==> config.mk <==
export PLATFORM = ihp-sg13g2
export DESIGN_NAME = eth_tx_fifo_reader
export DESIGN_NICKNAME = d
export VERILOG_FILES = /design/src/rtl/eth_tx_fifo_reader.sv
export SDC_FILE = /design/constraint.sdc
export NUM_CORES = 1
export LEC_CHECK = 0
export ABC_AREA = 1
export BUFFER_PORTS_ARGS = -buffer_cell sg13g2_buf_2
export CAP_MARGIN = 30
export CORE_ASPECT_RATIO = 0.5
export CORE_MARGIN = 35
export CORE_UTILIZATION = 50
export DETAILED_ROUTE_END_ITERATION = 8
export PLACE_DENSITY = 0.68
export SYNTH_ARGS = -nofsm -noshare
export SYNTH_HDL_FRONTEND = slang
export SYNTH_SLANG_ARGS = --single-unit
==> constraint.sdc <==
create_clock -name Clk -period 4.1 [get_ports Clk]
set_input_delay 0.41 -clock Clk [delete_from_list [all_inputs] [get_ports Clk]]
set_output_delay 0.41 -clock Clk [all_outputs]
set_load 0.01 [all_outputs]
==> src/rtl/eth_tx_fifo_reader.sv <==
// eth_tx_fifo_reader
// Reads one Ethernet frame out of a byte FIFO and serialises it onto an RMII
// transmit interface: 7 preamble bytes, SFD, payload, zero pad up to MIN_BYTES,
// then the 4-byte CRC-32 FCS, followed by an inter-frame gap.
//
// Ports
//   Clk         RMII 50 MHz reference clock, all logic on the rising edge
//   Rst         synchronous active-high reset
//   Tx_Start    single-cycle frame request, honoured only while idle
//   Byte_Count  frame length in FIFO bytes, captured with an accepted Tx_Start
//   q           FIFO read data, valid the clock after Rd_En
//   empty       FIFO empty flag
//   Rd_En       FIFO pop request, one clock per byte
//   Tx_En       RMII transmit enable
//   Txd         RMII transmit dibit, bit 0 of each byte first
//   Busy        high whenever a frame or its gap is in progress
//   Done        one-clock pulse when a frame completes normally
//   Underrun    one-clock pulse when a frame is aborted on an empty FIFO
module eth_tx_fifo_reader #(
    parameter int unsigned MIN_BYTES  = 60,
    parameter int unsigned IFG_CYCLES = 48
) (
    input  logic        Clk,
    input  logic        Rst,
    input  logic        Tx_Start,
    input  logic [10:0] Byte_Count,
    input  logic [7:0]  q,
    input  logic        empty,
    output logic        Rd_En,
    output logic        Tx_En,
    output logic [1:0]  Txd,
    output logic        Busy,
    output logic        Done,
    output logic        Underrun
);

    localparam logic [2:0] ST_IDLE     = 3'd0;
    localparam logic [2:0] ST_PREAMBLE = 3'd1;
    localparam logic [2:0] ST_SFD      = 3'd2;
    localparam logic [2:0] ST_DATA     = 3'd3;
    localparam logic [2:0] ST_PAD      = 3'd4;
    localparam logic [2:0] ST_FCS      = 3'd5;
    localparam logic [2:0] ST_IFG      = 3'd6;

    localparam int unsigned        GAP_W    = (IFG_CYCLES > 1) ? $clog2(IFG_CYCLES) : 1;
    localparam logic [GAP_W-1:0]   GAP_LAST = GAP_W'(IFG_CYCLES - 1);
    localparam logic [11:0]        MIN_LEN  = 12'(MIN_BYTES);

    // Reflected CRC-32, one byte, LSB first.
    function automatic logic [31:0] crc_byte(input logic [31:0] crc, input logic [7:0] data);
        logic [31:0] c;
        c = crc ^ {24'h0, data};
        for (int i = 0; i < 8; i++) begin
            c = c[0] ? ((c >> 1) ^ 32'hEDB88320) : (c >> 1);
        end
        return c;
    endfunction

    logic [2:0]       state_q, state_d;
    logic [1:0]       idx_q, idx_d;
    logic [10:0]      byte_cnt_q, byte_cnt_d;
    logic [10:0]      pop_cnt_q, pop_cnt_d;
    logic [10:0]      len_q, len_d;
    logic [31:0]      shreg_q, shreg_d;
    logic [31:0]      crc_q, crc_d;
    logic [GAP_W-1:0] gap_cnt_q, gap_cnt_d;
    logic             abort_q, abort_d;
    logic             done_q, done_d;
    logic             underrun_q, underrun_d;

    logic             need_pop;
    logic             starve;
    logic [11:0]      byte_nxt;

    always_comb begin
        state_d    = state_q;
        idx_d      = idx_q + 2'd1;
        byte_cnt_d = byte_cnt_q;
        len_d      = len_q;
        shreg_d    = shreg_q >> 2;
        crc_d      = crc_q;
        gap_cnt_d  = gap_cnt_q;
        abort_d    = abort_q;
        done_d     = 1'b0;
        underrun_d = 1'b0;

        byte_nxt = {1'b0, byte_cnt_q} + 12'd1;

        // The pop for the next payload byte is issued two dibits early so q is
        // ready when the current byte finishes shifting out.
        need_pop = ((state_q == ST_SFD) || (state_q == ST_DATA)) && (idx_q == 2'd2) &&
                   (pop_cnt_q < len_q);
        starve   = need_pop && empty;
        Rd_En    = need_pop && !empty && !Rst;
        pop_cnt_d = Rd_En ? (pop_cnt_q + 11'd1) : pop_cnt_q;

        case (state_q)
            ST_IDLE: begin
                idx_d   = 2'd0;
                shreg_d = '0;
                if (Tx_Start && (Byte_Count != 11'd0)) begin
                    state_d    = ST_PREAMBLE;
                    len_d      = Byte_Count;
                    byte_cnt_d = '0;
                    pop_cnt_d  = '0;
                    shreg_d    = 32'h55;
                    crc_d      = 32'hFFFF_FFFF;
                    abort_d    = 1'b0;
                end
            end
            ST_PREAMBLE: begin
                if (idx_q == 2'd3) begin
                    if (byte_cnt_q == 11'd6) begin
                        state_d    = ST_SFD;
                        byte_cnt_d = '0;
                        shreg_d    = 32'hD5;
                    end else begin
                        byte_cnt_d = byte_nxt[10:0];
                        shreg_d    = 32'h55;
                    end
                end
            end
            ST_SFD, ST_DATA: begin
                if (starve) begin
                    state_d    = ST_IFG;
                    idx_d      = 2'd0;
                    gap_cnt_d  = '0;
                    abort_d    = 1'b1;
                    underrun_d = 1'b1;
                end else if (idx_q == 2'd3) begin
                    if ((state_q == ST_SFD) || (byte_nxt < {1'b0, len_q})) begin
                        state_d    = ST_DATA;
                        byte_cnt_d = (state_q == ST_SFD) ? 11'd0 : byte_nxt[10:0];
                        shreg_d    = {24'h0, q};
                        crc_d      = crc_byte(crc_q, q);
                    end else if ({1'b0, len_q} < MIN_LEN) begin
                        // byte_cnt keeps counting frame bytes through the pad.
                        state_d    = ST_PAD;
                        byte_cnt_d = len_q;
                        shreg_d    = '0;
                        crc_d      = crc_byte(crc_q, 8'h00);
                    end else begin
                        state_d    = ST_FCS;
                        byte_cnt_d = '0;
                        shreg_d    = ~crc_q;
                    end
                end
            end
            ST_PAD: begin
                if (idx_q == 2'd3) begin
                    if (byte_nxt < MIN_LEN) begin
                        byte_cnt_d = byte_nxt[10:0];
                        shreg_d    = '0;
                        crc_d      = crc_byte(crc_q, 8'h00);
                    end else begin
                        state_d    = ST_FCS;
                        byte_cnt_d = '0;
                        shreg_d    = ~crc_q;
                    end
                end
            end
            ST_FCS: begin
                // All 32 FCS bits sit in shreg; it simply keeps shifting.
                if (idx_q == 2'd3) begin
                    if (byte_cnt_q == 11'd3) begin
                        state_d   = ST_IFG;
                        gap_cnt_d = '0;
                    end else begin
                        byte_cnt_d = byte_nxt[10:0];
                    end
                end
            end
            ST_IFG: begin
                idx_d   = 2'd0;
                shreg_d = '0;
                if (gap_cnt_q == GAP_LAST) begin
                    state_d = ST_IDLE;
                    done_d  = !abort_q;
                end else begin
                    gap_cnt_d = gap_cnt_q + 1'b1;
                end
            end
            default: begin
                state_d = ST_IDLE;
                idx_d   = 2'd0;
            end
        endcase
    end

    always_ff @(posedge Clk) begin
        if (Rst) begin
            state_q    <= ST_IDLE;
            idx_q      <= '0;
            byte_cnt_q <= '0;
            pop_cnt_q  <= '0;
            len_q      <= '0;
            shreg_q    <= '0;
            crc_q      <= 32'hFFFF_FFFF;
            gap_cnt_q  <= '0;
            abort_q    <= 1'b0;
            done_q     <= 1'b0;
            underrun_q <= 1'b0;
        end else begin
            state_q    <= state_d;
            idx_q      <= idx_d;
            byte_cnt_q <= byte_cnt_d;
            pop_cnt_q  <= pop_cnt_d;
            len_q      <= len_d;
            shreg_q    <= shreg_d;
            crc_q      <= crc_d;
            gap_cnt_q  <= gap_cnt_d;
            abort_q    <= abort_d;
            done_q     <= done_d;
            underrun_q <= underrun_d;
        end
    end

    assign Tx_En    = (state_q == ST_PREAMBLE) || (state_q == ST_SFD) || (state_q == ST_DATA) ||
                      (state_q == ST_PAD) || (state_q == ST_FCS);
    assign Txd      = Tx_En ? shreg_q[1:0] : 2'b00;
    assign Busy     = (state_q != ST_IDLE);
    assign Done     = done_q;
    assign Underrun = underrun_q;

endmodule

==> ihp-sg13g2_excerpts/config.mk <==
# Excerpt of ihp-sg13g2/config.mk
# The design's config.mk overrides what is set with ?=.
export DONT_USE_CELLS += \
sg13g2_lgcp_1 \
sg13g2_sighold \
sg13g2_slgcp_1 \
sg13g2_dfrbp_2
export IO_PLACER_V ?= Metal2
export IO_PLACER_H ?= Metal3
export CORE_MARGIN ?= 17.5
export PLACE_DENSITY ?= 0.65
export MIN_ROUTING_LAYER    ?= Metal2
export MAX_ROUTING_LAYER    ?= Metal5
==> ihp-sg13g2_excerpts/tech.lef <==
# Excerpt of ihp-sg13g2/lef/sg13g2_tech.lef
LAYER Metal1
  TYPE ROUTING ;
  DIRECTION HORIZONTAL ;
  PITCH 0.42 ;
  WIDTH 0.16 ;
END Metal1
LAYER Metal2
  TYPE ROUTING ;
  DIRECTION VERTICAL ;
  PITCH 0.48 ;
  WIDTH 0.20 ;
END Metal2
LAYER Metal3
  TYPE ROUTING ;
  DIRECTION HORIZONTAL ;
  PITCH 0.42 ;
  WIDTH 0.20 ;
END Metal3
LAYER Metal4
  TYPE ROUTING ;
  DIRECTION VERTICAL ;
  PITCH 0.48 ;
  WIDTH 0.20 ;
END Metal4
LAYER Metal5
  TYPE ROUTING ;
  DIRECTION HORIZONTAL ;
  PITCH 0.42 ;
  WIDTH 0.20 ;
END Metal5
# Excerpt of ihp-sg13g2/lef/sg13g2_stdcell.lef
SITE CoreSite
  CLASS CORE ;
  SIZE 0.48 BY 3.78 ;
END CoreSite
==> ihp-sg13g2_excerpts/setRC.tcl <==
# Excerpt of ihp-sg13g2/setRC.tcl
# kohm/um and pF/um, for estimates until the routed wires are extracted.
set_layer_rc -layer Metal2 -resistance 2.53519E-03 -capacitance 1.69121E-04
set_layer_rc -layer Metal3 -resistance 1.54329E-03 -capacitance 1.82832E-04
set_layer_rc -layer Metal4 -resistance 6.31424E-04 -capacitance 1.66454E-04
set_layer_rc -layer Metal5 -resistance 6.84051E-04 -capacitance 8.57431E-05
set_wire_rc -signal -resistance 2.07259E-03 -capacitance 1.73072E-04
set_wire_rc -clock -resistance 2.48603E-03 -capacitance 1.44812E-04
==> ihp-sg13g2_excerpts/cells.lib <==
/* An excerpt, not the whole library; the values are those that the flow read. It holds, for a
   selection of cell families, the type with the most total area after synthesis (run 1). Some cells
   of the worst setup path after layout (run 1) are included. Delay tables are given for some arcs
   of that path, cut to the rows and columns near its slews and loads. Of an arc's conditions, only
   those that set its delay on the path are kept. Everything else is left out. */
/* ihp-sg13g2/lib/sg13g2_stdcell_typ_1p20V_25C.lib */
library (sg13g2_stdcell_typ_1p20V_25C) {
  delay_model : table_lookup;
  capacitive_load_unit (1,pf);
  leakage_power_unit : "1pW";
  time_unit : "1ns";
  voltage_unit : "1V";
  nom_temperature : 25;
  nom_voltage : 1.2;
  operating_conditions (sg13g2_stdcell_typ_1p20V_25C) {
    process : 1;
    temperature : 25;
    voltage : 1.2;
  }
  lu_table_template (TIMING_DELAY_7x7ds1) {
    variable_1 : input_net_transition;
    variable_2 : total_output_net_capacitance;
  }
  cell (sg13g2_a21oi_1) {
    area : 9.072;
    cell_leakage_power : 114.477;
    pin (Y) {
      direction : "output";
      function : "!((A1*A2)+B1)";
    }
    pin (A1) {
      direction : "input";
      capacitance : 0.00301392;
    }
    pin (A2) {
      direction : "input";
      capacitance : 0.00304949;
    }
    pin (B1) {
      direction : "input";
      capacitance : 0.00287829;
    }
  }
  cell (sg13g2_a22oi_1) {
    area : 10.8486;
    pin (Y) {
      direction : "output";
      function : "!((A1*A2)+(B1*B2))";
      timing () {
        related_pin : "B2";
        timing_sense : negative_unate;
        timing_type : combinational;
        when : "(A1 * !A2)";
        cell_rise (TIMING_DELAY_7x7ds1) {
          index_1 ("0.0186, 0.0966, 0.174, 0.3294");
          index_2 ("0.001, 0.0234, 0.039");
          values ( \
            "0.0488768, 0.181292, 0.271338", \
            "0.0767183, 0.216653, 0.307048", \
            "0.0944001, 0.250369, 0.341671", \
            "0.118289, 0.310258, 0.410019" \
          );
        }
      }
    }
    pin (A1) {
      direction : "input";
      capacitance : 0.00310361;
    }
    pin (A2) {
      direction : "input";
      capacitance : 0.00309569;
    }
    pin (B1) {
      direction : "input";
      capacitance : 0.00303787;
    }
    pin (B2) {
      direction : "input";
      capacitance : 0.00301539;
    }
  }
  cell (sg13g2_buf_1) {
    area : 7.2576;
    pin (X) {
      direction : "output";
      function : "A";
      timing () {
        related_pin : "A";
        timing_sense : positive_unate;
        timing_type : combinational;
        cell_rise (TIMING_DELAY_7x7ds1) {
          index_1 ("0.0186, 0.0966, 0.174, 0.3294");
          index_2 ("0.0234, 0.039, 0.0648");
          values ( \
            "0.115315, 0.158891, 0.230819", \
            "0.149228, 0.192875, 0.26469", \
            "0.170779, 0.214343, 0.286279", \
            "0.202704, 0.246186, 0.317797" \
          );
        }
      }
    }
    pin (A) {
      direction : "input";
      capacitance : 0.00226339;
    }
  }
  cell (sg13g2_dfrbpq_1) {
    area : 48.9888;
    cell_leakage_power : 510.516;
    pin (Q) {
      direction : "output";
      function : "IQ";
      timing () {
        related_pin : "CLK";
        timing_sense : non_unate;
        timing_type : rising_edge;
        cell_rise (TIMING_DELAY_7x7ds1) {
          index_1 ("0.0186, 0.0966");
          index_2 ("0.001, 0.0234, 0.039");
          values ( \
            "0.156312, 0.221556, 0.264872", \
            "0.193883, 0.259702, 0.303134" \
          );
        }
      }
    }
    pin (CLK) {
      direction : "input";
      capacitance : 0.00276968;
    }
    pin (D) {
      direction : "input";
      capacitance : 0.00141962;
    }
    pin (RESET_B) {
      direction : "input";
      capacitance : 0.00508666;
    }
    ff (IQ,IQN) {
      clear : "RESET_B'";
      clocked_on : "CLK";
      next_state : "D";
    }
  }
  cell (sg13g2_inv_2) {
    area : 7.2576;
    pin (Y) {
      direction : "output";
      function : "!(A)";
      timing () {
        related_pin : "A";
        timing_sense : negative_unate;
        timing_type : combinational;
        cell_fall (TIMING_DELAY_7x7ds1) {
          index_1 ("0.0186, 0.0966, 0.174");
          index_2 ("0.001, 0.0468, 0.078");
          values ( \
            "0.0173028, 0.0716669, 0.106156", \
            "0.0342181, 0.117249, 0.15504", \
            "0.0429622, 0.15119, 0.195612" \
          );
        }
      }
    }
    pin (A) {
      direction : "input";
      capacitance : 0.00567488;
    }
  }
  cell (sg13g2_nand2_1) {
    area : 7.2576;
    cell_leakage_power : 81.2456;
    pin (Y) {
      direction : "output";
      function : "!(A*B)";
      timing () {
        related_pin : "B";
        timing_sense : negative_unate;
        timing_type : combinational;
        cell_fall (TIMING_DELAY_7x7ds1) {
          index_1 ("0.0186, 0.0966");
          index_2 ("0.001, 0.0234");
          values ( \
            "0.0350609, 0.128175", \
            "0.0596944, 0.16506" \
          );
        }
      }
    }
    pin (A) {
      direction : "input";
      capacitance : 0.00288593;
    }
    pin (B) {
      direction : "input";
      capacitance : 0.00297812;
    }
  }
  cell (sg13g2_nor2b_2) {
    area : 12.7008;
    pin (Y) {
      direction : "output";
      function : "!(A+!B_N)";
      timing () {
        related_pin : "A";
        timing_sense : negative_unate;
        timing_type : combinational;
        cell_rise (TIMING_DELAY_7x7ds1) {
          index_1 ("0.0186, 0.0966");
          index_2 ("0.001, 0.0468");
          values ( \
            "0.0307219, 0.166918", \
            "0.0513053, 0.202243" \
          );
        }
      }
    }
    pin (A) {
      direction : "input";
      capacitance : 0.00567165;
    }
    pin (B_N) {
      direction : "input";
      capacitance : 0.00268047;
    }
  }
  cell (sg13g2_o21ai_1) {
    area : 9.072;
    pin (Y) {
      direction : "output";
      function : "!((A1+A2)*B1)";
      timing () {
        related_pin : "B1";
        timing_sense : negative_unate;
        timing_type : combinational;
        when : "(!A1 * A2)";
        cell_rise (TIMING_DELAY_7x7ds1) {
          index_1 ("0.0186, 0.0966");
          index_2 ("0.001, 0.0234");
          values ( \
            "0.0262113, 0.103863", \
            "0.049992, 0.147256" \
          );
        }
      }
    }
    pin (A1) {
      direction : "input";
      capacitance : 0.00337155;
    }
    pin (A2) {
      direction : "input";
      capacitance : 0.0033406;
    }
    pin (B1) {
      direction : "input";
      capacitance : 0.00320963;
    }
  }
  cell (sg13g2_xnor2_1) {
    area : 14.5152;
    cell_leakage_power : 194.767;
    pin (Y) {
      direction : "output";
      function : "!(A^B)";
    }
    pin (A) {
      direction : "input";
      capacitance : 0.00562179;
    }
    pin (B) {
      direction : "input";
      capacitance : 0.00508831;
    }
  }
}
# After elaboration in Yosys (flattened, before gate mapping)
# Index checks and enable logic that the tools add are counted.
# word_totals
output_inout_bits	7
latch_bits	0
rom_bits	0
elab_cells	174
memories	0
inputBits	23
ram_bits	0
regBits	111
# classes
multipliers	0
n_reduce_logical	32
n_shift	0
n_eq_ne	27
addsub	4
div	0
n_mux	75
magnitude_cmp	4
n_bitwise	21
# ops
op	n
32-bit 2-to-1 mux	29
13-bit NOT with 14-bit output	16
11-bit 2-to-1 mux	15
32-bit case mux with 5 select lines	1
32-bit case mux with 3 select lines	1
11-bit case mux with 5 select lines	1
3-bit 2-to-1 mux	11
32-bit NOT	1
32-bit by 8-bit bitwise XOR with 32-bit output	1
30-bit 2-to-1 mux	1
2-bit != test (second input constant)	14
6-bit 2-to-1 mux	4
3-bit case mux with 6 select lines	1
6-bit case mux with 3 select lines	1
11-bit by 1-bit adder with 12-bit output (second input constant)	1
12-bit by 11-bit less-than comparator with 1-bit output	1
12-bit by 6-bit less-than comparator with 1-bit output (second input constant)	1
11-bit by 1-bit adder with 11-bit output (second input constant)	1
11-bit by 2-bit equality test with 1-bit output (second input constant)	1
11-bit by 3-bit equality test with 1-bit output (second input constant)	1
11-bit less-than comparator	1
11-bit by 6-bit less-than comparator with 1-bit output (second input constant)	1
11-bit nonzero test	1
3-bit equality test (second input constant)	3
29 further kinds	54

# Depth between registers and ports, before layout
# Gate-level depths: netlist (run 1).
# depth
word_depth	21
depth_mapped	23
ltp_nobuf	23

# Least setup slack after synthesis (run 1)
# No wires, ideal clock.
# synth_path
kind	flip-flop to flip-flop
start	register byte_cnt_q[4]
end	register shreg_q[25]
path_stages_with_launch	22
required_time_ns	3.974
n_path_buf	3
synth_period_minus_slack_ns	1.792
slack_ns	2.308
setup_time_ns	0.126
arrival_ns	1.666
path_cell_list	dfrbpq_1 buf_8 nand3_1 nand2b_2 nor2b_2 inv_2 nor2_2 xnor2_1 nor2_1 nor2_2 nand2_1 nand2_1 nand2_1 nand2b_2 nand2_2 nor2_2 a21oi_2 nor2_2 buf_8 buf_8 nand2b_1 a21oi_1
# synth_via
elab_chain_cells	7
word_cells_on_any_way	10
cone_classes	1 x add/sub; 2 x order compare; 6 x mux; 1 x reduce/logical
# synth_lines
item	line	rtl
start: declaration	61	logic [10:0] byte_cnt_q, byte_cnt_d;
start signal: assignment	206	byte_cnt_q <= byte_cnt_d;
11-bit by 1-bit adder with 12-bit output (*)	87	byte_nxt = {1'b0, byte_cnt_q} + 12'd1;
12-bit by 11-bit less-than comparator with 1-bit output	131	if ((state_q == ST_SFD) || (byte_nxt < {1'b0, len_q})) begin
1-bit logical OR	131	
32-bit 2-to-1 mux	131	
32-bit 2-to-1 mux	130	end else if (idx_q == 2'd3) begin
32-bit 2-to-1 mux	124	if (starve) begin
32-bit case mux with 5 select lines (*)	97	case (state_q)
end signal: assignment	209	shreg_q <= shreg_d;
end: declaration	64	logic [31:0] shreg_q, shreg_d;
# Mark *: on every way between the ends. The rest lies on a longest branch, timed or not.
# A chain may end at the register's enable or synchronous reset.

# Worst setup path in the final report (run 1)
# layout_path
start	register byte_cnt_q[0]
end	register crc_q[16]
# layout_via
elab_chain_cells	7
word_cells_on_any_way	11
cone_classes	1 x add/sub; 2 x order compare; 2 x eq/ne; 4 x mux; 2 x reduce/logical
# layout_lines
item	line	rtl
11-bit by 1-bit adder with 12-bit output (*)	87	
12-bit by 11-bit less-than comparator with 1-bit output	131	
1-bit logical OR	131	
32-bit 2-to-1 mux	131	
32-bit 2-to-1 mux	130	
32-bit 2-to-1 mux	124	
32-bit case mux with 3 select lines	97	
end signal: assignment	210	crc_q <= crc_d;
end: declaration	65	logic [31:0] crc_q, crc_d;
# Mark *: on every way between the ends. The rest lies on a longest branch, timed or not. The select of a mux whose other input is x is not followed.

# The excerpt's cells in the synthesized netlist (run 1)
# synth_cell_usage
cell_type	n	total_area_um2
dfrbpq_1	111	5437.8
xnor2_1	118	1712.8
a21oi_1	168	1524.1
nand2_1	141	1023.3
o21ai_1	65	589.7
buf_1	40	290.3
a22oi_1	18	195.3
nor2b_2	4	50.8
inv_2	4	29.0
other types (24)	368	3487.3
total	1037	14340.3

# Cell delays on the worst setup path of the routed design (run 1)
# Loads are pin plus wire capacitance. Wire resistance can move a delay away from a plain table lookup.
# layout_path_start
kind	flip-flop to flip-flop
launch_clk_at_ns	0.3018
# layout_path_arcs
cell_type	arc	edges	wire_delay_in_ns	input_transition_ns	fanout	output_load_pF	cell_delay_ns	out_arrival_ns
dfrbpq_1	CLK->Q	rise->rise	0.0000	0.0306	6	0.0297	0.2446	0.5465
nand2_2	A->Y	rise->fall	0.0004	0.1260	4	0.0189	0.1039	0.6508
nor2_2	B->Y	fall->rise	0.0002	0.0818	2	0.0129	0.0897	0.7407
nand2b_2	B->Y	rise->fall	0.0001	0.0773	3	0.0192	0.0894	0.8302
nor2b_2	A->Y	fall->rise	0.0003	0.0755	2	0.0133	0.0850	0.9156
inv_2	A->Y	rise->fall	0.0001	0.0779	2	0.0120	0.0484	0.9641
nor2_2	B->Y	fall->rise	0.0001	0.0334	2	0.0127	0.0719	1.0361
nand2_2	A->Y	rise->fall	0.0001	0.0719	2	0.0125	0.0708	1.1070
xnor2_1	B->Y	fall->fall	0.0001	0.0559	3	0.0145	0.1430	1.2501
a22oi_1	B2->Y	fall->rise	0.0001	0.1100	1	0.0040	0.0989	1.3491
nand2_1	B->Y	rise->fall	0.0000	0.0820	1	0.0047	0.0719	1.4210
nand2_1	A->Y	fall->rise	0.0000	0.0437	1	0.0064	0.0467	1.4678
nand2b_2	B->Y	rise->fall	0.0000	0.0461	3	0.0136	0.0649	1.5327
nand2_2	A->Y	fall->rise	0.0001	0.0554	3	0.0200	0.0612	1.5940
buf_1	A->X	rise->rise	0.0003	0.0652	8	0.0445	0.1943	1.7886
buf_1	A->X	rise->rise	0.0004	0.1860	7	0.0303	0.1924	1.9815
buf_1	A->X	rise->rise	0.0003	0.1300	8	0.0340	0.1878	2.1696
buf_1	A->X	rise->rise	0.0008	0.1446	8	0.0397	0.2079	2.3783
a21oi_1	A1->Y	rise->fall	0.0003	0.1674	1	0.0080	0.1242	2.5028
o21ai_1	B1->Y	fall->rise	0.0001	0.0867	1	0.0052	0.0649	2.5678
a21oi_1	A1->Y	rise->fall	0.0000	0.0940	1	0.0048	0.0860	2.6539
nand2b_1	A_N->Y	fall->fall	0.0000	0.0592	1	0.0024	0.0855	2.7394
# layout_path_end
arrival_ns	2.7394
required_time_ns	4.2764
slack_ns	1.5370

==> reports/metrics.yaml, run 1 <==
crit_type: "reg -> reg"
rsz0062_at_grt: "false"
vdd_ir_drop_max_uv: 10300
grt_overflow_total: 0
setup_viol: 0
post-place-ws_ns: 1.61
yosysTopAreaCell: "dfrbpq_1"
routed_via_density: 5.87
power_frac_comb_pct: 47.2
power.static_leakage_nw: 765
postCtsSetupBuffers: 0
fin_nets: 1220
syn_inst: 1037
worst_hold_path_type: "in -> reg"
p_per_area_nw_per_um2: 327
dieArea_um2: 58700
critical_path_required_ns: 4.28
grt_pass1_wl_um: 46100
dieHeight_um: 190
synth_top_area_share_pct: 37.9
cts_tree: "built"
wl_um: 29200
hold_viol_final: 0
grt_max_degree: 17
netlist_area_um2: 14300
start_util_pct: 52.9
taps: 0
core_area_um2: 27100
fin_skew_ns: 0.0109
dp_hpwl_um: 23300
drt_iter0_drc: 415
port_buffers: 29
slew_viol_final: 0
clkTransAtPathRegs_ns: 0.03
dr.pass1.iters: 5
synth-seq-cells: 111
synthTopCellsByArea: "dfrbpq_1 38%, xnor2_1 12%, a21oi_1 11%, nand2_1 7.1%, o21ai_1 4.1%"
run_status: "finished, violations left"
seq_area_frac_synth_pct: 37.9
clkLatencyLatePin_ns: 0.30
antennaDiodeCount: 0
final.period_utilization_pct: 62.5
cts_root_buffer: "buf_8"
dpl_cell_area_um2: 15200
whs_ns: 0.279
yosysWarnings: 1
pwr-share-seq_pct: 35.5
cts_made_buffers: 17
period_needed_ns: 2.56
ios: 30
detail-route-antenna-nets: 0
post_drt_wl_per_cell_um: 24.4
drive_above_1_share_pct: 6.61
p_sw_share_pct: 37.7
gp_congestion: 0.509
syn_area_per_cell_um2: 13.8
p_sw_mw: 1.96
groute.usage.overall_pct: 6.51
ctsHoldBuffers: 0
cp_data_arrival_time_ns: 2.74
synth.distinct_cells: 33
chipWidth_um: 310
violations: "fanout limit"
worst_pin_slew_ns: 0.480
fanout_violations: 1
area.sequential_um2: 5440
htreeDepth: 4
grt_pass1_vias: 7101
p_int_mw: 3.24
power_mw: 5.21
num_vias: 7025
drv_cap: 0
critPathLaunchType: "register"
fin_area_um2: 15900
cts_sinks: 111
fin_tns_setup_ns: 0
fillers: 1522
worst_slack_ns: 1.54
antenna_found_initial: 0
clock_path_buffers: 2
multi_input_area_um2: 7750
crit_path_end_kind: "register"
area_growth_pct: 11.2
placementRows: 30
clkPwrFrac_pct: 17.4
maxSlewHeadroom_pct: 80.8
max_freq_mhz: 390
path_max_fanout: 8
post_cts_resized: 0
drc: 0
## stage by stage
stage          utilization, %  cells
4_1_cts                  58.8   1196
2_1_floorplan               -   1147
5_1_grt                  58.8   1196
3_5_place_dp             56.0   1178
3_3_place_gp             56.0   1178
6_report                 58.8   1196
## per-layer routing
layer   vias up  track usage [%]  routed length [um]
Metal5        -                0                   3
Metal4        4            0.107                1010
Metal3      171             11.2               13500
Metal2     3148             15.1               14700
Metal1     3702                -                   -
## worst paths after layout
| path | startpoint | endpoint | slack (ns) | cells after the start |
|---|---|---|---|---|
| hold reg to reg | shreg_q[24] | shreg_q[22] | 0.29 | 2 |
| setup reg to reg | byte_cnt_q[0] | crc_q[16] | 1.54 | 21 |
| setup / recovery | byte_cnt_q[0] | crc_q[16] | 1.54 | 21 |
| hold / removal | Byte_Count[0] | len_q[0] | 0.28 | 3 |
## critical path: stages (launching register included)
cell and delay, ns:
dfrbpq_1 0.24, nand2_2 0.10, nor2_2 0.09, nand2b_2 0.09, nor2b_2 0.08, inv_2 0.05
nor2_2 0.07, nand2_2 0.07, xnor2_1 0.14, a22oi_1 0.10, nand2_1 0.07, nand2_1 0.05
nand2b_2 0.06, nand2_2 0.06, buf_1 0.19, buf_1 0.19, buf_1 0.19, buf_1 0.21
a21oi_1 0.12, o21ai_1 0.06, a21oi_1 0.09, nand2b_1 0.09
## cells in the final DEF (no fill, tap or decap), types with 29 or more instances in the layout
| master | instances |
|---|---|
| dfrbpq_1 | 111 |
| xnor2_1 | 118 |
| nand2b_1 | 45 |
| nand2_1 | 141 |
| buf_2 | 29 |
| xor2_1 | 30 |
| o21ai_1 | 65 |
| tiehi | 111 |
| buf_1 | 64 |
| a21oi_1 | 168 |
| nor2_1 | 66 |
| inv_1 | 79 |
## state kept, by name (all words and copies together) (netlist names)
| signal | flops |
|---|---|
| crc_q | 32 |
| shreg_q | 32 |
| byte_cnt_q | 11 |
| len_q | 11 |
| pop_cnt_q | 11 |
| gap_cnt_q | 6 |
| state_q | 3 |
| idx_q | 2 |
| Done | 1 |
| Underrun | 1 |
| abort_q | 1 |
## cell usage after synthesis (all sizes together)
| master | n |
|---|---|
| nor4 | 11 |
| tiehi | 1 |
| nand2 | 144 |
| nor3 | 28 |
| dfrbpq | 111 |
| a21o | 4 |
| xnor2 | 118 |
| and2 | 1 |
| nor2 | 73 |
| a22oi | 18 |
| nand3b | 4 |
| a221oi | 6 |
| nand3 | 27 |
| buf | 62 |
| and3 | 3 |
| xor2 | 30 |
| nand2b | 56 |
| nor2b | 17 |
| inv | 83 |
| o21ai | 65 |
| or2 | 1 |
| a21oi | 169 |
| nand4 | 5 |
## kinds of logic after synthesis
group	count (synthesis)	share of synthesized area, %
xor gates and xnor gates	148	15.0
and+or+nand+nor	370	21.9
other	1	0.0506
DFF	111	37.9
AOI/OAI and AO/OA	262	17.2
buffers and inverters	145	7.97
## power by group through the flow
stage	clock network (mW)	registers [mW]	logic, mW
after floorplan	0	1.77	2.04
after global placement	0	1.86	2.35
after detailed placement	0	1.86	2.39
after CTS	0.920	1.85	2.41
after global routing	0.955	1.86	2.70
final	0.904	1.85	2.46
## area by class of cell
type                            count  share of cell area (%)
Clock inverter                      1                  0.0341
Clock buffer                       17                    4.70
Sequential cell                   111                    34.1
Timing Repair Buffer               93                    4.56
Multi-Input combinational cell    780                    48.6
Tie cell                          111                    5.05
Inverter                           83                    2.91
(Power assumes the default switching activity.)
==> run 2, diff against run 1 <==
--- a/config.mk
+++ b/config.mk
@@ -12,7 +12,7 @@
 export CORE_MARGIN = 35
 export CORE_UTILIZATION = 50
 export DETAILED_ROUTE_END_ITERATION = 8
-export PLACE_DENSITY = 0.68
+export PLACE_DENSITY = 0.7
 export SYNTH_ARGS = -nofsm -noshare
 export SYNTH_HDL_FRONTEND = slang
 export SYNTH_SLANG_ARGS = --single-unit
==> constraint.sdc (replaced) <==
create_clock -name Clk -period 2.16 [get_ports Clk]
set_input_delay 0.216 -clock Clk [delete_from_list [all_inputs] [get_ports Clk]]
set_output_delay 0.216 -clock Clk [all_outputs]
set_load 0.01 [all_outputs]
==> run 2 against run 1 <==
Net effect: non-clock buffer count grew 54; sequential share of layout area shrank 1.6 points; power grew 100%; critical path type unchanged; via count grew 4.1%; the flow still finishes with violations (fanout limit); global-route usage is essentially flat; clock power grew 89%; die area is the same; cell count grew 4.5%; core utilization grew 3.1 points; sequential power grew 88%; largest power group unchanged; largest cell class unchanged.
==> reports/metrics.yaml, run 2 (synthesis gave the netlist of run 1 again) <==
run_status: "finished, violations left"
violations: "fanout limit"
worst_slack_ns: 0.109
crit_path_end_kind: "register"
worst_pin_slew_ns: 0.386
cts_sinks: 111
setup_viol: 0
path_max_fanout: 8
grtUsagemetal4_pct: 0.0716
instances_no_fill: 1250
dp_hpwl_um: 23500
slew_viol_final: 0
ios: 30
cts_made_buffers: 17
cts_tree: "built"
busiest_layer: "Metal2"
crit_top_cell: "nand2_2"
p_int_mw: 6.58
fanout_violations: 1
layout_commonest_cell: "a21oi_1"
final.period_utilization_pct: 94.9
critical_path_required_ns: 2.33
cp_top_family: "simple AND/OR/NAND/NOR gates"
clkPwrFrac_pct: 16.3
routed_via_density: 5.85
dieHeight_um: 190
power.static_leakage_nw: 731
clkLatencyLatePin_ns: 0.30
dp.cells: 1209
grt_max_degree: 17
r2r.worst_path.cells: 22
placementRows: 30
crit_type: "reg -> reg"
crit_cells: 22
start_util_pct: 52.9
drv_cap: 0
fin_skew_ns: 0.00822
critPathLaunchType: "register"
grt_overflow_total: 0
use_metal3_pct: 10.9
reg_top3: "crc_q: 32 flops, shreg_q: 32 flops"
mostFrequentLayoutCells: "152 x a21oi_1, 131 x nand2_1, 118 x xnor2_1, 111 x tiehi, 106 x dfrbpq_1"
post_drt_wl_per_cell_um: 24.1
p_sw_mw: 3.90
area_growth_pct: 17.0
worst_hold_path_type: "in -> reg"
clock_path_buffers: 2
chipWidth_um: 310
dieArea_um2: 58700
pwr-share-seq_pct: 33.2
hold_depth: 3
power_frac_comb_pct: 50.5
crit_slowest_cell: "dfrbpq_2"
p_per_area_nw_per_um2: 625
postLayoutCoreUtil_pct: 61.9
cts_root_buffer: "buf_8"
fin_nets: 1274
core_area_um2: 27100
metal2_usage_pct: 15.6
cp_data_arrival_time_ns: 2.22
fillers: 1460
power_mw: 10.5
gp_congestion: 0.512
ctsHoldBuffers: 0
dr.pass1.iters: 4
crit_buf_inv: 4
detail-route-antenna-nets: 0
rsz0062_at_grt: "true"
vdd_ir_drop_max_uv: 12200
antennaDiodeCount: 0
htreeDepth: 4
num_vias: 7311
worstPathCellList: "nand2_2 > buf_1 > nor3_2 > a21o_1 > nand2_2 > inv_2 > nand2_1 > nand3_1 > nand2_1 > nand2_2 > nand2_2 > nand2_2 > nand2_2 > nand2b_2 > nand2_2 > nor2_2 > a21oi_2 > nor2_2 > buf_8 > buf_8 > nand2b_1 > a21oi_1"
wl_um: 30200
period_needed_ns: 2.05
drc: 0
drt_iter0_drc: 355
port_buffers: 29
grt_pass1_vias: 7084
taps: 0
clkTransAtPathRegs_ns: 0.03
maxSlewHeadroom_pct: 84.6
drive_above_1_share_pct: 11.2
max_freq_mhz: 488
antenna_found_initial: 0
p_sw_share_pct: 37.2
hold_viol_final: 0
groute.usage.overall_pct: 6.53
critPathMaxStageDelay_ns: 0.20
post-place-ws_ns: 0.0845
grt_pass1_wl_um: 46000
[run 2: power by group through the flow]
stage                     registers (mW)  clock network (mW)  logic, mW
after floorplan                     3.36                   0       3.87
after detailed placement            3.49                   0       4.72
after global routing                3.50                1.81       5.76
final                               3.48                1.71       5.30
after CTS                           3.47                1.74       4.78
after global placement              3.48                   0       4.63
[run 2: final timing paths]
kind                  to  slack [ns]           from
max           shreg_q[6]        0.11  byte_cnt_q[1]
min             len_q[0]        0.09  Byte_Count[0]
max reg2reg   shreg_q[6]        0.11  byte_cnt_q[1]
min reg2reg  shreg_q[20]        0.29    shreg_q[22]
[run 2: metrics by stage]
step / hold slack (ns) / cell area, um2 / TNS, ns
final: 0.0870 / 16800 / 0
after global routing: 0.0639 / 16800 / -0.289
after CTS: 0.0573 / 16200 / 0
after detailed placement: 0.281 / 15500 / 0
after global placement: 0.271 / 15500 / 0
after floorplan: 0.257 / 15100 / 0
[run 2: layout make-up]
| cell class | count | area (um2) | share of cell area, % |
|---|---|---|---|
| Tie cell | 111 | 806 | 4.80 |
| Timing Repair Buffer | 147 | 1410 | 8.42 |
| Sequential cell | 111 | 5450 | 32.5 |
| Clock buffer | 17 | 749 | 4.47 |
| Multi-Input combinational cell | 780 | 7880 | 47.0 |
| Clock inverter | 1 | 5.44 | 0.0324 |
| Inverter | 83 | 475 | 2.83 |
[run 2: worst reg2reg max path, stage by stage (launching register included)]
cell and delay [ns]:
dfrbpq_2 0.20, nand2_2 0.08, buf_1 0.09, nor3_2 0.10
a21o_1 0.14, nand2_2 0.06, inv_2 0.04, nand2_1 0.06
nand3_1 0.07, nand2_1 0.07, nand2_2 0.04, nand2_2 0.05
nand2_2 0.04, nand2_2 0.05, nand2b_2 0.05, nand2_2 0.08
nor2_2 0.09, a21oi_2 0.09, nor2_2 0.15, buf_8 0.13
buf_8 0.08, nand2b_1 0.08, a21oi_1 0.08
[run 2: repair_timing]
action                                  in CTS  in global routing
resized for setup                            1                 76
gates cloned                                 0                  0
pin swaps                                    0                 16
setup buffers                                0                 23
endpoints found under the setup margin       1                 68
[run 2: per-layer routing]
metal / wire, um / part of all wire (%) / vias to the layer above
Metal1: - / - / 3811
Metal2: 15500 / 51 / 3270
Metal3: 13300 / 44 / 228
Metal4: 1300 / 4.3 / 2
Metal5: 36 / 0.12 / -
==> run 3, diff against run 2 <==
--- a/config.mk
+++ b/config.mk
@@ -12,7 +12,7 @@
 export CORE_MARGIN = 35
 export CORE_UTILIZATION = 50
 export DETAILED_ROUTE_END_ITERATION = 8
-export PLACE_DENSITY = 0.7
+export PLACE_DENSITY = 0.68
 export SYNTH_ARGS = -nofsm -noshare
 export SYNTH_HDL_FRONTEND = slang
 export SYNTH_SLANG_ARGS = --single-unit
==> constraint.sdc (replaced) <==
create_clock -name Clk -period 1.9 [get_ports Clk]
set_input_delay 0.19 -clock Clk [delete_from_list [all_inputs] [get_ports Clk]]
set_output_delay 0.19 -clock Clk [all_outputs]
set_load 0.01 [all_outputs]
==> run 3 against run 2 <==
Net effect: the run ends with fanout limit, setup timing unresolved; fmax is 3.4% higher; setup slack got worse by 0.19 ns; cell count grew 3.1%; sequential power rose by 13%; design area grew 4.0%; sequential cell count unchanged; register-to-register slack got worse by 0.19 ns; clock skew increased by 0.0050 ns; combinational power up 24%; highest routed layer unchanged; worst hold slack lost 0.025 ns; sequential share of layout area decreased by 1.2 points.
==> reports/metrics.yaml, run 3 (synthesis gave the netlist of run 1 again) <==
p_sw_share_pct: 37.4
power.static_leakage_nw: 705
rsz0062_at_grt: "true"
dieHeight_um: 190
fin_tns_setup_ns: -1.95
gp_congestion: 0.501
drt_iter0_drc: 450
cts_sinks: 111
port_buffers: 29
grt_pass1_wl_um: 48100
htreeDepth: 4
setup_viol: 55
antennaDiodeCount: 0
dr.pass1.iters: 5
ctsHoldBuffers: 0
p_int_mw: 7.79
critPathMaxStageDelay_ns: 0.19
post_drt_wl_per_cell_um: 24.5
cts_tree: "built"
cp_data_arrival_time_ns: 2.15
fin_skew_ns: 0.0132
dpl_cell_area_um2: 15900
cts_root_buffer: "buf_8"
fanout_violations: 1
reg_top3: "crc_q: 32 flops, shreg_q: 32 flops"
slew_viol_final: 0
p_per_area_nw_per_um2: 713
chipWidth_um: 310
max_freq_mhz: 504
antenna_found_initial: 0
ios: 30
worstPathCellList: "nand3_1 > nand2b_2 > nor2b_2 > inv_2 > nor2_2 > xnor2_1 > nor2_2 > nor2_2 > nand2_2 > nand2_2 > nand2_2 > nand2b_2 > nand2_2 > nor2_2 > a21oi_2 > nor2_2 > buf_8 > buf_16 > nand2b_1 > a21oi_1"
crit_path_end_kind: "register"
hold_viol_final: 0
worst_pin_slew_ns: 0.411
dp.cells: 1250
drc: 0
instances_no_fill: 1289
groute.usage.overall_pct: 6.79
clock_path_buffers: 2
core_area_um2: 27100
run_status: "finished, violations left"
whs_ns: 0.0622
vdd_ir_drop_max_uv: 11400
detail-route-antenna-nets: 0
post-place-ws_ns: -0.0621
dp_hpwl_um: 24400
r2r.worst_path.cells: 20
cts_made_buffers: 17
grt_pass1_vias: 7386
drv_cap: 0
worstSetupEndpoint: "shreg_q[27]"
clkLatencyLatePin_ns: 0.30
wl_um: 31600
crit_slowest_cell: "dfrbpq_2"
startpoint: "byte_cnt_q[3]"
power_mw: 12.4
path_max_fanout: 7
num_vias: 7549
violations: "fanout limit, setup timing"
maxSlewHeadroom_pct: 83.6
worst_hold_path_type: "in -> reg"
rrSetupSlack_ns: -0.08
fin_area_um2: 17500
crit_type: "reg -> reg"
drive_above_1_share_pct: 14.7
worst_slack_ns: -0.0834
clkPwrFrac_pct: 15.7
clkTransAtPathRegs_ns: 0.03
period_needed_ns: 1.98
postLayoutCoreUtil_pct: 64.4
placementRows: 30
layout_commonest_cell: "a21oi_1"
fillers: 1422
area_growth_pct: 21.7
power_frac_comb_pct: 52.7
dieArea_um2: 58700
r2r_end: "shreg_q[27]"
grt_overflow_total: 0
mostFrequentLayoutCells: "136 x a21oi_1, 123 x nand2_1, 118 x xnor2_1, 118 x buf_1, 111 x tiehi"
crit_top_cell: "nor2_2"
final.period_utilization_pct: 104
p_sw_mw: 4.65
pwr-share-seq_pct: 31.6
routed_via_density: 5.86
worstHoldStart: "Byte_Count[0]"
start_util_pct: 52.9
critPathLaunchType: "register"
taps: 0
grt_max_degree: 17
critical_path_required_ns: 2.06
worstReg2RegStart: "byte_cnt_q[3]"
fin_nets: 1313
[run 3: cell types whose count changed in the layout (fill, tap and decap cells not counted), sizes merged]
cell and change:
buf +39
[run 3: power groups by stage]
| stage | clock network [mW] | logic [mW] | registers (mW) |
|---|---|---|---|
| finish | 1.95 | 6.56 | 3.93 |
| global route | 2.07 | 7.06 | 3.96 |
| global placement | 0 | 5.63 | 3.93 |
| detailed placement | 0 | 5.75 | 3.94 |
| floorplan | 0 | 4.40 | 3.82 |
| CTS | 1.99 | 6.03 | 3.92 |
[run 3: worst min-delay path by stage]
stage,end,slack [ns],cells past startpoint
after global routing,len_q[0],0.03,3
final,len_q[0],0.06,3
after detailed placement,idx_q[0],0.28,1
after global placement,idx_q[0],0.27,1
after CTS,len_q[0],0.03,3
after floorplan,idx_q[0],0.26,1
[run 3: timing repair]
item	4_1_cts	5_1_grt
resized for setup	22	91
setup endpoints to repair	59	83
cloned	0	0
setup buffers	9	12
pin swaps	7	29
[run 3: final cells by class]
class	instances	area [um2]	share of cell area, %
multi-input combinational	780	8050	46.1
sequential	111	5450	31.2
clock buffer	17	749	4.29
tie	111	806	4.61
clock inverter	1	5.44	0.0312
inverter	83	501	2.87
timing repair buffer	186	1900	10.9
[run 3: worst max-delay path: cells and delay by family (launching register included)]
kind	cells	cell delay, ns
compound gates	2	0.15
xor+xnor	1	0.17
buf+inv	3	0.25
flops	1	0.19
simple gates	14	1.07
[run 3: routing by layer]
metal | GRT usage (%) | routed length, um | part of all wire, %
Metal2 | 15.8 | 15800 | 50
Metal3 | 11.6 | 14200 | 45
Metal4 | 0.157 | 1500 | 4.7
Metal5 | 0 | 66 | 0.21
